<file path="config.mk">
export PLATFORM = asap7
export DESIGN_NAME = muldiv_sequencer
export DESIGN_NICKNAME = d
export VERILOG_FILES = /design/src/rtl/muldiv_sequencer.sv
export SDC_FILE = /design/constraint.sdc
export NUM_CORES = 1
export LEC_CHECK = 0
export BUFFER_PORTS_ARGS = -buffer_cell BUFx2_ASAP7_75t_R
export CAP_MARGIN = 20
export CORE_ASPECT_RATIO = 0.7
export CORE_UTILIZATION = 30
export CORNER = TC
export DETAILED_ROUTE_END_ITERATION = 12
export GPL_TIMING_DRIVEN = 0
export SLEW_MARGIN = 20
export SYNTH_ARGS = -nofsm -noshare
export SYNTH_HDL_FRONTEND = slang
export SYNTH_SLANG_ARGS = --single-unit
</file>
<file path="constraint.sdc">
# times in ps, capacitances in fF
create_clock -name clk_i -period 570 [get_ports clk_i]
set_clock_uncertainty 15 [all_clocks]
set_input_delay 28.5 -clock clk_i [delete_from_list [all_inputs] [get_ports clk_i]]
set_output_delay 28.5 -clock clk_i [all_outputs]
set_load 0.5 [all_outputs]
</file>
<file path="src/rtl/muldiv_sequencer.sv">
// Multi-cycle MUL/DIV sequencer: iterative shift-add multiply and restoring divide with sign fix-up.
// Optional MULDIV_FAST_MUL_EN: multiplies computed in one cycle at accept and finished in FIXUP.
module muldiv_sequencer #(
  parameter int XLEN = 32
) (
  input  logic            clk_i,
  input  logic            reset_i,
  input  logic            start_i,
  input  logic [4:0]      select_i,
  input  logic [XLEN-1:0] data1_i,
  input  logic [XLEN-1:0] data2_i,
  input  logic            kill_i,
  output logic [XLEN-1:0] result_o,
  output logic            done_o,
  output logic            busy_o,
  output logic            stall_o,
  output logic [1:0]      state_o
);
  localparam int CW = $clog2(XLEN);

  typedef enum logic [1:0] {S_IDLE, S_CALC, S_FIXUP, S_DONE} state_t;

  state_t            state_q, state_d;
  logic [2*XLEN-1:0] acc_q, acc_d;
  logic [XLEN-1:0]   opb_q, opb_d;
  logic [XLEN-1:0]   result_q, result_d;
  logic [2:0]        op_q, op_d;
  logic              neg_q, neg_d;
  logic              spec_q, spec_d;
  logic [CW-1:0]     cnt_q, cnt_d;

  logic            op_valid, busy, accept, in_div, sgn_a, sgn_b, a_neg, b_neg;
  logic            div_zero, div_ovf, special;
  logic [XLEN-1:0] mag_a, mag_b, spec_div_res, q_mag, r_mag, fix_res;
  logic [XLEN:0]   mul_sum, div_diff;
  logic [2*XLEN-1:0] prod;

  // Handshake: an op is taken on any edge where START and a valid op code are high,
  // KILL is low and no op is in flight; STALL tells EX to hold until DONE.
  assign op_valid = (select_i[4:3] == 2'b01);
  assign busy     = (state_q == S_CALC) || (state_q == S_FIXUP);
  assign accept   = start_i & op_valid & ~kill_i & ~busy;

  // op[2] selects divide; low bits pick the signedness of each operand.
  assign in_div   = select_i[2];
  assign sgn_a    = in_div ? ~select_i[0] : select_i[0];
  assign sgn_b    = in_div ? ~select_i[0] : (select_i[1:0] == 2'b01);
  assign a_neg    = sgn_a & data1_i[XLEN-1];
  assign b_neg    = sgn_b & data2_i[XLEN-1];
  assign mag_a    = a_neg ? -data1_i : data1_i;
  assign mag_b    = b_neg ? -data2_i : data2_i;

  assign div_zero = (data2_i == '0);
  assign div_ovf  = ~select_i[0] && (data1_i == {1'b1, {(XLEN-1){1'b0}}}) && (&data2_i);
  assign spec_div_res = div_zero ? (select_i[1] ? data1_i : '1)
                                 : (select_i[1] ? '0 : {1'b1, {(XLEN-1){1'b0}}});

`ifdef MULDIV_FAST_MUL_EN
  logic [2*XLEN-1:0] fast_a, fast_b, fast_prod;
  // The low 2*XLEN bits of the product only need the operands modulo 2^(2*XLEN).
  assign fast_a    = {{XLEN{sgn_a & data1_i[XLEN-1]}}, data1_i};
  assign fast_b    = {{XLEN{sgn_b & data2_i[XLEN-1]}}, data2_i};
  assign fast_prod = fast_a * fast_b;
  assign special   = in_div ? (div_zero | div_ovf) : 1'b1;
`else
  assign special   = in_div & (div_zero | div_ovf);
`endif

  // Multiply step: conditional add into the upper half, then shift the whole register right.
  assign mul_sum  = {1'b0, acc_q[2*XLEN-1:XLEN]} + (acc_q[0] ? {1'b0, opb_q} : '0);
  // Divide step: trial-subtract the divisor from the left-shifted partial remainder.
  assign div_diff = acc_q[2*XLEN-1:XLEN-1] - {1'b0, opb_q};

  assign prod  = neg_q ? -acc_q : acc_q;
  assign q_mag = acc_q[XLEN-1:0];
  assign r_mag = acc_q[2*XLEN-1:XLEN];

  always_comb begin
    fix_res = '0;
    if (!op_q[2])
      fix_res = (op_q[1:0] == 2'b00) ? prod[XLEN-1:0] : prod[2*XLEN-1:XLEN];
    else if (spec_q)
      fix_res = acc_q[XLEN-1:0];
    else if (op_q[1])
      fix_res = neg_q ? -r_mag : r_mag;
    else
      fix_res = neg_q ? -q_mag : q_mag;
  end

  always_comb begin
    state_d  = state_q;
    acc_d    = acc_q;
    opb_d    = opb_q;
    result_d = result_q;
    op_d     = op_q;
    neg_d    = neg_q;
    spec_d   = spec_q;
    cnt_d    = cnt_q;
    case (state_q)
      S_IDLE, S_DONE: begin
        state_d = S_IDLE;
        if (accept) begin
          op_d   = select_i[2:0];
          opb_d  = mag_b;
          neg_d  = (select_i[2] & select_i[1]) ? a_neg : (a_neg ^ b_neg);
          spec_d = special;
          cnt_d  = CW'(XLEN - 1);
          if (special) begin
            state_d = S_FIXUP;
            acc_d   = {{XLEN{1'b0}}, spec_div_res};
`ifdef MULDIV_FAST_MUL_EN
            if (!select_i[2]) begin
              acc_d = fast_prod;
              neg_d = 1'b0;
            end
`endif
          end else begin
            state_d = S_CALC;
            acc_d   = {{XLEN{1'b0}}, mag_a};
          end
        end
      end
      S_CALC: begin
        if (kill_i) begin
          state_d = S_IDLE;
        end else begin
          if (op_q[2])
            acc_d = div_diff[XLEN] ? {acc_q[2*XLEN-2:0], 1'b0}
                                   : {div_diff[XLEN-1:0], acc_q[XLEN-2:0], 1'b1};
          else
            acc_d = {mul_sum, acc_q[XLEN-1:1]};
          if (cnt_q == '0) state_d = S_FIXUP;
          else             cnt_d   = cnt_q - 1'b1;
        end
      end
      S_FIXUP: begin
        if (kill_i) begin
          state_d = S_IDLE;
        end else begin
          state_d  = S_DONE;
          result_d = fix_res;
        end
      end
      default: state_d = S_IDLE;
    endcase
  end

  always_ff @(posedge clk_i) begin
    if (reset_i) begin
      state_q  <= S_IDLE;
      acc_q    <= '0;
      opb_q    <= '0;
      result_q <= '0;
      op_q     <= '0;
      neg_q    <= 1'b0;
      spec_q   <= 1'b0;
      cnt_q    <= '0;
    end else begin
      state_q  <= state_d;
      acc_q    <= acc_d;
      opb_q    <= opb_d;
      result_q <= result_d;
      op_q     <= op_d;
      neg_q    <= neg_d;
      spec_q   <= spec_d;
      cnt_q    <= cnt_d;
    end
  end

  assign result_o = result_q;
  assign done_o   = (state_q == S_DONE);
  assign busy_o   = busy;
  assign stall_o  = busy | (start_i & op_valid & ~kill_i);
  assign state_o  = state_q;
endmodule

</file>
==> metrics, run 1 <==
status completed; Syn Nets 2459; fin util 0.336; total CTS buffers 17; Unique masters post-synth 42; CP cell instances AND5x2, AND4x1, BUFx2, AND5x1, AND3x1, AND2x2, AO21x1, BUFx3, AND2x2, XNOR2x2, AO21x1, AO221x1, OA211x2; Setup TNS 0 ps; layout cell share with drive strength beyond 1 0.502; worst min-delay path class input pin to register; vias in the first global route 20300; PortBufs 108; Post-Syn Instances 2384; die extent in y 27.1 um; Slew headroom 0.673; total routed wirelength 9790 um; placed cell count 2723; Synth Register Bits 140; drt via density 8.81; M3 wire len 3730 um; Final setup viols 0; CTS clk-pin slew, worst paths 15 ps; Worst Hold Launch data1_i[11]; Seq pwr share 0.287; largest net degree at the start of global routing 38; slowest CP cell DFFHQNx1; R2R Setup Slk 4 ps; routability cong. 0.675; critical path startpoint category register; CP Max Fanout 10; FMAX 1770 MHz; Post-Syn Area 270 um^2; Final Worst Setup Slack 3.88 ps; fin. max-slew vios 0; FP Rows 92; measured slew at the worst slew-check pin 105 ps; GRT Total Usage 0.110; CP bufs+invs 2; routed vias 24900; Synth Warn # 1; fin crit share 0.993; Initial Utilization 0.304; Fin. Hold Viols 0; Worst Hold Depth 5; DPL Wire Length 7900 um; Worst R2R Start acc_q[2]; Finished Layout Cells 2829; FILL cells 4327; CTS tree built; Clk pwr share 0.363; WL M2 3960 um; wire length on M4 1930 um; Critical Path Max Stage Delay 83 ps; Iteration-0 DRC Markers 651; H-tree Lvls 4; I/O pins 110; Worst VDD drop 2510 uV; post-synthesis sequential area ratio 0.151; Layout area overhead 10.6%; DR WL/cell 3.46 um; Clock Sinks 140; drt drc 0; die width 37.9 um; first-pass GRT wire length 13500 um; Congestion Overflow GR 0; Logic pwr share 0.350; top cell family by delay on the critical path simple AND/OR/NAND/NOR gates; Mean Syn Cell Area 0.113 um^2; WP data required 629 ps; CP Capture Type register; Hold Slack 4.19 ps; Net Sw Frac 0.327; Most used DFF post-synth DFFHQNx1; MaxCap Viol Count 0; RSZ-0062 raised after global routing false; CTS max path bufs 2; diode count 0; ANT nets after route 0; Die Footprint 1030 um^2; core box area 889 um^2; asr flop ratio synth 0; switching pwr 0.000354 W; critical path type register to register; Root Driver BUFx8; WP data arrival 625 ps; fin nets 2660; Pwr Density 3630 nW/um^2; R2R Path End result_o[20]; Final Critical Period 566 ps; Pre-antenna DRT Iters 4; Leakage 329 nW; worst-case reg-to-reg path depth 13; worst skew pair latency 87 ps; dpl ws -105 ps; Worst Hold End acc_q[11]; Int Pwr 0.000729 W
## state kept, by name, indices dropped and copies added, names as in the netlist
register	flops
op_q	3
opb_q	32
state_o	2
cnt_q	5
spec_q	1
neg_q	1
result_o	32
acc_q	64
## repair_timing
action	in CTS	in global routing
pin swaps	5	1
gates resized for setup	10	6
hold buffers	69	1
hold endpoints to repair	54	1
setup buffers	8	0
endpoints found under the setup margin	27	6
## cell families after synthesis
kind of cell,count (synthesis),synth area share
adder cells (fa/ha/maj),38,0.0190
buffers and inverters,371,0.0827
flip-flops,140,0.151
XOR/XNOR,291,0.173
AO/OA/AOI/OAI,762,0.314
AND/OR/NAND/NOR,782,0.261
## power groups by stage
stage | combinational [W] | clock (W) | sequential (W)
2_1_floorplan | 0.000289 | 0 | 0.000317
5_1_grt | 0.000390 | 0.000405 | 0.000311
6_report | 0.000379 | 0.000393 | 0.000311
3_3_place_gp | 0.000361 | 0 | 0.000319
3_5_place_dp | 0.000361 | 0 | 0.000319
4_1_cts | 0.000373 | 0.000395 | 0.000311
## final cells by class
class                           count  area (um^2)  area share
Tap cell                          231         6.74      0.0225
Clock buffer                       21         5.99      0.0200
Inverter                          164         7.23      0.0242
Sequential cell                   140         40.8       0.137
Timing Repair Buffer              186         13.7      0.0458
Clock inverter                     11         2.03     0.00678
Buffer                            203         15.2      0.0508
Multi-Input combinational cell   1873          207       0.693
## cells in the mapped netlist, types with 5 or more instances
library cell  count  area, um^2
NAND2x1          97        8.49
AO21x1          254        22.2
XNOR2x2         235        37.7
NOR2x1           79        6.91
AO22x1           19        2.49
OA21x2          119        12.1
DFFHQNx1        140        40.8
AO32x1           52        6.07
XOR2x2           54        8.66
AOI21x1          42        4.90
BUFx3             5       0.437
OA31x2            7        1.53
AND5x1           15        1.75
OA211x2         120        14.0
OAI21x1          62        7.23
OAI22x1          11        1.60
INVx1           164        7.17
MAJx2            36        4.72
BUFx2           202        14.7
OR3x1            92        8.05
OR2x2            70        6.12
AO31x2            7        1.63
OR4x1            31        3.16
AO221x1          38        5.54
AOI211x1         14        2.45
AND2x2          215        18.8
AND3x1          128        11.2
AND4x1           47        4.80
## layout by cell type (no fill, tap or decap), types with 4 or more instances in the layout
| cell | instances |
|---|---|
| OA211x2 | 120 |
| INVx1 | 160 |
| INVx2 | 4 |
| MAJx2 | 36 |
| AND3x1 | 127 |
| NOR2x1 | 79 |
| AO21x1 | 253 |
| OR4x1 | 31 |
| AO22x1 | 19 |
| AND4x1 | 47 |
| XNOR2x2 | 235 |
| AND2x2 | 215 |
| OA21x2 | 119 |
| OR3x1 | 91 |
| AND5x1 | 14 |
| AO32x1 | 52 |
| XOR2x2 | 54 |
| BUFx2 | 371 |
| AO31x2 | 7 |
| OR2x2 | 70 |
| AO221x1 | 38 |
| NAND2x1 | 97 |
| DFFHQNx1 | 140 |
| BUFx3 | 14 |
| AOI211x1 | 14 |
| BUFx16f | 16 |
| OAI21x1 | 62 |
| AOI221x1 | 4 |
| OAI22x1 | 11 |
| OA22x2 | 4 |
| OA31x2 | 7 |
| AOI21x1 | 42 |
## stage by stage
step           instance area [um^2]  power [W]
2_1_floorplan                   271   0.000606
3_5_place_dp                    285   0.000680
3_3_place_gp                    285   0.000680
6_report                        299    0.00108
5_1_grt                         299    0.00111
4_1_cts                         299    0.00108
## how the worst max path moves through the flow
| stage | startpoint | endpoint | slack [ps] | depth (start not counted) |
|---|---|---|---|---|
| after CTS | acc_q[31] | acc_q[49] | 3 | 14 |
| after floorplan | acc_q[0] | acc_q[63] | 0.6 | 18 |
| final | acc_q[2] | result_o[20] | 4 | 13 |
| after global routing | acc_q[31] | acc_q[51] | 1 | 14 |
| after detailed placement | acc_q[0] | acc_q[63] | -105 | 18 |
| after global placement | acc_q[0] | acc_q[63] | -110 | 18 |
## worst register-to-register path: stages, from the launching register on
cell and delay (ps):
DFFHQNx1 83, AND5x2 59, AND4x1 34, BUFx2 34, AND5x1 63, AND3x1 42, AND2x2 25, AO21x1 18
BUFx3 29, AND2x2 27, XNOR2x2 36, AO21x1 21, AO221x1 32, OA211x2 36
## layer usage
layer	up-vias	GRT usage	part of all wire
M7	-	0.000545	0.00051
M6	4	0.000659	0.0028
M5	20	0.0118	0.014
M4	177	0.0744	0.20
M3	2321	0.174	0.38
M2	13600	0.286	0.40
M1	8802	-	-
(Power assumes the default switching activity.)
==> inputs of run 2 (changes only) <==
--- a/config.mk
+++ b/config.mk
@@ -10,6 +10,7 @@
 export CORE_ASPECT_RATIO = 0.7
 export CORE_UTILIZATION = 30
 export CORNER = TC
+export CTS_BUF_LIST = BUFx2_ASAP7_75t_R
 export DETAILED_ROUTE_END_ITERATION = 12
 export GPL_TIMING_DRIVEN = 0
 export SLEW_MARGIN = 20
==> metrics, run 2 (synthesized netlist as in run 1, its figures left out) <==
status complete, but fails checks; failing checks setup timing; Layout area overhead 13.0%; Reg with most FFs acc_q; total routed wirelength 9950 um (+1.7%); measured slew at the worst slew-check pin 108 ps (+3.48 ps); fin crit share 1.00 (+0.0103); CP bufs+invs 3 (+1); R2R Setup Slk -2 ps (-6 ps); critical path type register to register; Fin. Hold Viols 0 (unchanged); routed vias 25700 (+3.2%); FMAX 1750 MHz (-1.0%); top cell family by delay on the critical path simple AND/OR/NAND/NOR gates; CTS max path bufs 2 (unchanged); Iteration-0 DRC Markers 696 (+6.9%); Finished Layout Cells 2979 (+5.3%); I/O pins 110 (unchanged); Die Footprint 1030 um^2 (unchanged); Critical Path Max Stage Delay 60 ps (-23 ps); drt drc 0 (unchanged); Net Sw Frac 0.379 (+0.0525); M3 wire len 3870 um (+3.8%); switching pwr 0.000336 W (-5.1%); core box area 889 um^2 (unchanged); drt via density 8.64 (-2.0%); Initial Utilization 0.304 (unchanged); PortBufs 108 (unchanged); Worst VDD drop 1340 uV (-46%); FP Rows 92 (unchanged); slowest CP cell AND5x1; Final Worst Setup Slack -1.97 ps (-5.85 ps); CTS tree built; Leakage 334 nW (+1.6%); placed cell count 2723 (unchanged); Hold Slack 7.39 ps (+3.20 ps); fin nets 2810 (+5.6%); Pre-antenna DRT Iters 6 (+2); Int Pwr 0.000549 W (-25%); WP data required 657 ps (+28 ps); Logic pwr share 0.449 (+0.099); MaxCap Viol Count 0 (unchanged); routability cong. 0.675 (unchanged); first-pass GRT wire length 13800 um (+2.1%); critical path startpoint category register; H-tree Lvls 4 (unchanged); Seq pwr share 0.345 (+0.058); dpl ws -105 ps (unchanged); Clock Sinks 140 (unchanged); RSZ-0062 raised after global routing true; layout cell share with drive strength beyond 1 0.529 (+0.0264); wire length on M4 1950 um (+0.83%); Congestion Overflow GR 0 (unchanged); WP data arrival 659 ps (+34 ps); CP Max Fanout 10 (unchanged); GRT Total Usage 0.112 (+0.00208); vias in the first global route 21100 (+4.0%); most frequent cells in the layout BUFx2, AO21x1, XNOR2x2; CTS clk-pin slew, worst paths 47 ps (+32 ps); DR WL/cell 3.34 um (-3.4%); Pwr Density 2900 nW/um^2 (-20%); Slew headroom 0.662 (-0.0109); die width 37.9 um (unchanged); max reg flops 64 (unchanged); total CTS buffers 17 (unchanged); WL M2 3970 um (+0.25%); DPL Wire Length 7900 um (unchanged); commonest non-fill, non-tap cell in the layout BUFx2; ANT nets after route 0 (unchanged); largest net degree at the start of global routing 38 (unchanged); die extent in y 27.1 um (unchanged); Final setup viols 1 (+1); Root Driver BUFx2; CP cell instances BUFx2, AND5x1, AND4x1, BUFx2, AND5x1, AND3x1, AND2x2, AO21x1, BUFx3, AND2x2, XNOR2x2, AO21x1, AO221x1, OA211x2; diode count 0 (unchanged); worst skew pair latency 104 ps (+17 ps); FILL cells 4383 (+1.3%); total power 0.000886 W (-18%); worst min-delay path class input pin to register; Clk pwr share 0.206 (-0.157); Final Critical Period 572 ps (+5.85 ps); fin. max-slew vios 0 (unchanged); CP Capture Type register
-- run 2: cell count changes in the layout (fill, tap and decap cells not counted), moves of 2 or more --
cell,change
BUFx16f,-16
INVx2,+2
BUFx4f,+2
BUFx2,+165
BUFx6f,-2
BUFx10,-3
-- run 2: final timing paths --
path	startpoint	end	cells after the start
worst max-delay path	acc_q[1]	result_o[20]	14
worst min-delay path	data2_i[9]	opb_q[10]	6
worst max register to register	acc_q[1]	result_o[20]	14
worst min register to register	result_o[9]	result_o[9]	1
-- run 2: timing repair --
item / 4_1_cts / 5_1_grt
setup endpoints to repair: 27 / 7
hold endpoints to repair: 88 / 18
pin swaps: 5 / 2
setup buffers: 8 / 1
hold buffers: 211 / 7
resized for setup: 9 / 6
-- run 2: area by class of cell --
class	count	area (um^2)	area share
multi-input cells	1873	207	0.678
flip-flops and latches	140	40.8	0.134
repair buffers	335	24.6	0.0804
plain buffers	204	15.4	0.0504
inverters	164	7.22	0.0236
well taps	231	6.74	0.0221
clock inverters	14	2.20	0.00721
clock buffers	18	1.31	0.00430
-- run 2: metrics by stage --
stage / util / cell area (um^2) / setup TNS (ps)
2_1_floorplan: - / 271 / 0
3_3_place_gp: 0.321 / 285 / -1114
3_5_place_dp: 0.321 / 285 / -1031
4_1_cts: 0.342 / 305 / 0
5_1_grt: 0.343 / 305 / -0.0556
6_report: 0.343 / 305 / -1.97
-- run 2: tightest hold or removal path, stage by stage --
cell and delay, ps:
BUFx2 13, BUFx2 21, OR3x1 17, NAND2x1 9, XNOR2x2 24, OA211x2 30
-- run 2: power groups by stage --
stage,logic [W],clock network (W),registers [W]
after detailed placement,0.000361,0,0.000319
after global routing,0.000409,0.000192,0.000306
final,0.000398,0.000182,0.000306
after CTS,0.000390,0.000181,0.000305
after floorplan,0.000289,0,0.000317
after global placement,0.000361,0,0.000319
-- run 2: metal layers --
metal  up-vias  share of wire  GRT usage
M7           -         0.0019    0.00185
M3        2450           0.39      0.180
M1        9102              -          -
M5          38          0.011     0.0103
M2       13900           0.40      0.289
M4         229           0.20     0.0745
M6          10         0.0033    0.00138
==> inputs of run 3 (changes only) <==
--- a/config.mk
+++ b/config.mk
@@ -5,6 +5,7 @@
 export SDC_FILE = /design/constraint.sdc
 export NUM_CORES = 1
 export LEC_CHECK = 0
+export ABC_AREA = 1
 export BUFFER_PORTS_ARGS = -buffer_cell BUFx2_ASAP7_75t_R
 export CAP_MARGIN = 20
 export CORE_ASPECT_RATIO = 0.7
==> metrics, run 3 <==
Pwr Density 2550 nW/um^2 (-12%); Fin. Hold Viols 0 (unchanged); WP data arrival 582 ps (-77 ps); GR peak layer M2; routed vias 29200 (+14%); asr flop ratio synth 0 (unchanged); RSZ-0062 raised after global routing false; Congestion Overflow GR 0 (unchanged); CTS clk-pin slew, worst paths 49 ps (+2 ps); H-tree Lvls 4 (unchanged); largest net degree at the start of global routing 17 (-55%); worst skew pair latency 103 ps (about the same); Critical Path Max Stage Delay 58 ps (-2 ps); diode count 0 (unchanged); max reg flops 64 (unchanged); layout cell share with drive strength beyond 1 0.333 (-0.196); critical path startpoint category register; Final Critical Period 516 ps (-55.5 ps); core box area 1050 um^2 (+18%); FP Rows 100 (+8.7%); GR Util M3 0.169 (-0.0106); die extent in y 29.2 um (+7.7%); Pre-antenna DRT Iters 4 (-2); Mean Syn Cell Area 0.106 um^2 (-6.7%); worst min-delay path class input pin to register; fin nets 3496 (+24%); Post-Syn Area 317 um^2 (+17%); PortBufs 108 (unchanged); DR WL/cell 3.11 um (-6.9%); DPL Wire Length 9590 um (+21%); CP cell instances BUFx2, NAND2x1, INVx1, FAx1, OAI21x1, AOI21x1, NAND2x1, AOI21x1, OAI21x1, AOI21x1, BUFx3, BUFx4f, OAI21x1, AOI21x1, OAI21x1, AOI21x1; FMAX 1940 MHz (+11%); measured slew at the worst slew-check pin 127 ps (+18.3 ps); routability cong. 0.669 (-0.92%); commonest non-fill, non-tap cell in the layout BUFx2; vias in the first global route 24400 (+15%); Final setup viols 0 (-1); total CTS buffers 17 (unchanged); Syn Nets 3074 (+25%); fin crit share 0.906 (-0.0974); drt via density 7.93 (-8.2%); MaxCap Viol Count 0 (unchanged); Synth Warn # 1 (unchanged); Leakage 364 nW (+8.9%); Clock Sinks 140 (unchanged); total routed wirelength 11500 um (+15%); placed cell count 3358 (+23%); CP Max Fanout 10 (unchanged); status completed; CTS tree built; Slew headroom 0.604 (-0.0573); Initial Utilization 0.303 (-0.00119); leading area contributor after synthesis DFFHQNx1; top cell family by delay on the critical path compound AO/OA/AOI/OAI gates; most frequent cells in the layout BUFx2, NAND2x1, INVx1; total power 0.000912 W (+3.0%); CP bufs+invs 4 (+1); Finished Layout Cells 3685 (+24%); Iteration-0 DRC Markers 470 (-32%); top-count cell post-synth NAND2x1; most instantiated cells after synthesis NAND2x1, INVx1, NOR2x1; fin. max-slew vios 0 (unchanged); post-synthesis sequential area ratio 0.129 (-0.0224); slowest CP cell DFFHQNx1; critical path type register to register; CP dominant cell by count AOI21x1; Worst VDD drop 1170 uV (-13%); Area contributors post-synth DFFHQNx1, AOI21x1, OAI21x1; GRT Total Usage 0.113 (+0.000212); Synth top area share 0.129 (-0.0224); Most used DFF post-synth DFFHQNx1; I/O pins 110 (unchanged); Setup TNS 0 ps (+1.97 ps); CTS max path bufs 2 (unchanged); first-pass GRT wire length 15900 um (+15%); Unique masters post-synth 42 (unchanged); Layout area overhead 12.7%; Post-Syn Instances 2999 (+26%); Root Driver BUFx2; M2 Use GR 0.294 (+0.00538); CP Capture Type register; ANT nets after route 0 (unchanged); Die Footprint 1190 um^2 (+16%); Synth Register Bits 140 (unchanged); drt drc 0 (unchanged); WP data required 635 ps (-21 ps); die width 40.9 um (+7.9%); GRT M4 Usage 0.0858 (+0.0113); Reg with most FFs acc_q
-- run 3: cell count changes after synthesis, moves of 114 or more --
cell	before	now
OA211x2	120	6
NOR2x1	79	345
NAND2x1	97	361
XNOR2x2	235	40
AOI21x1	42	304
OAI21x1	62	276
INVx1	164	356
-- run 3: path summary, 6_finish.rpt --
kind         slack [ps]  depth (start not counted)      endpoint    startpoint
max                  54                         16     acc_q[62]     acc_q[31]
max reg2reg          54                         16     acc_q[62]     acc_q[31]
min                  13                          6      acc_q[7]   select_i[1]
min reg2reg          50                          2  result_o[14]  result_o[14]
-- run 3: layout make-up --
cell class	count	area, um^2
inverter	375	16.7
buffer	176	14.9
sequential	140	40.8
timing repair buffer	403	29.4
multi-input combinational	2308	245
clock inverter	14	2.23
fill	5192	691
tap	251	7.32
clock buffer	18	1.31
-- run 3: power breakdown --
part           total (W)  switching (W)  internal, W
clock           0.000181       0.000134    0.0000468
combinational   0.000423       0.000240     0.000182
sequential      0.000309      0.0000110     0.000298
total           0.000912       0.000385     0.000527
-- run 3: stage by stage --
step	hold WS (ps)	cell area, um^2	utilization	setup WS [ps]
after CTS	1.32	357	0.341	65.1
final	12.9	357	0.341	53.5
after detailed placement	50.8	332	0.317	82.3
after global placement	50.7	332	0.317	83.3
after global routing	1.30	357	0.341	43.6
after floorplan	24.3	317	-	146
-- run 3: what timing repair did --
action	in CTS	in global routing
hold buffers	295	0
hold endpoints to repair	108	0
resized for setup	0	0
setup buffers	0	0
-- run 3: worst reg2reg max path, delay by kind of cell (launching register included) --
kind                       cells  stage delay [ps]
adders and majority gates      1               43
AOI/OAI and AO/OA              9              199
buffers and inverters          4              132
DFF                            1               58
and+or+nand+nor                2               47
-- run 3: per-layer routing --
layer  part of all wire  wire (um)
M2                 0.41       4670
M3                 0.36       4180
M4                 0.22       2480
M5                0.010        120
M6               0.0015         17
M7                    0          0
-- run 3: logic make-up after synthesis --
| kind of cell | count (synthesis) | synth area share |
|---|---|---|
| buffers and inverters | 551 | 0.0996 |
| AOI/OAI and AO/OA | 1030 | 0.356 |
| xor gates and xnor gates | 190 | 0.0961 |
| DFF | 140 | 0.129 |
| and+or+nand+nor | 1085 | 0.318 |
| adders and majority gates | 3 | 0.00170 |
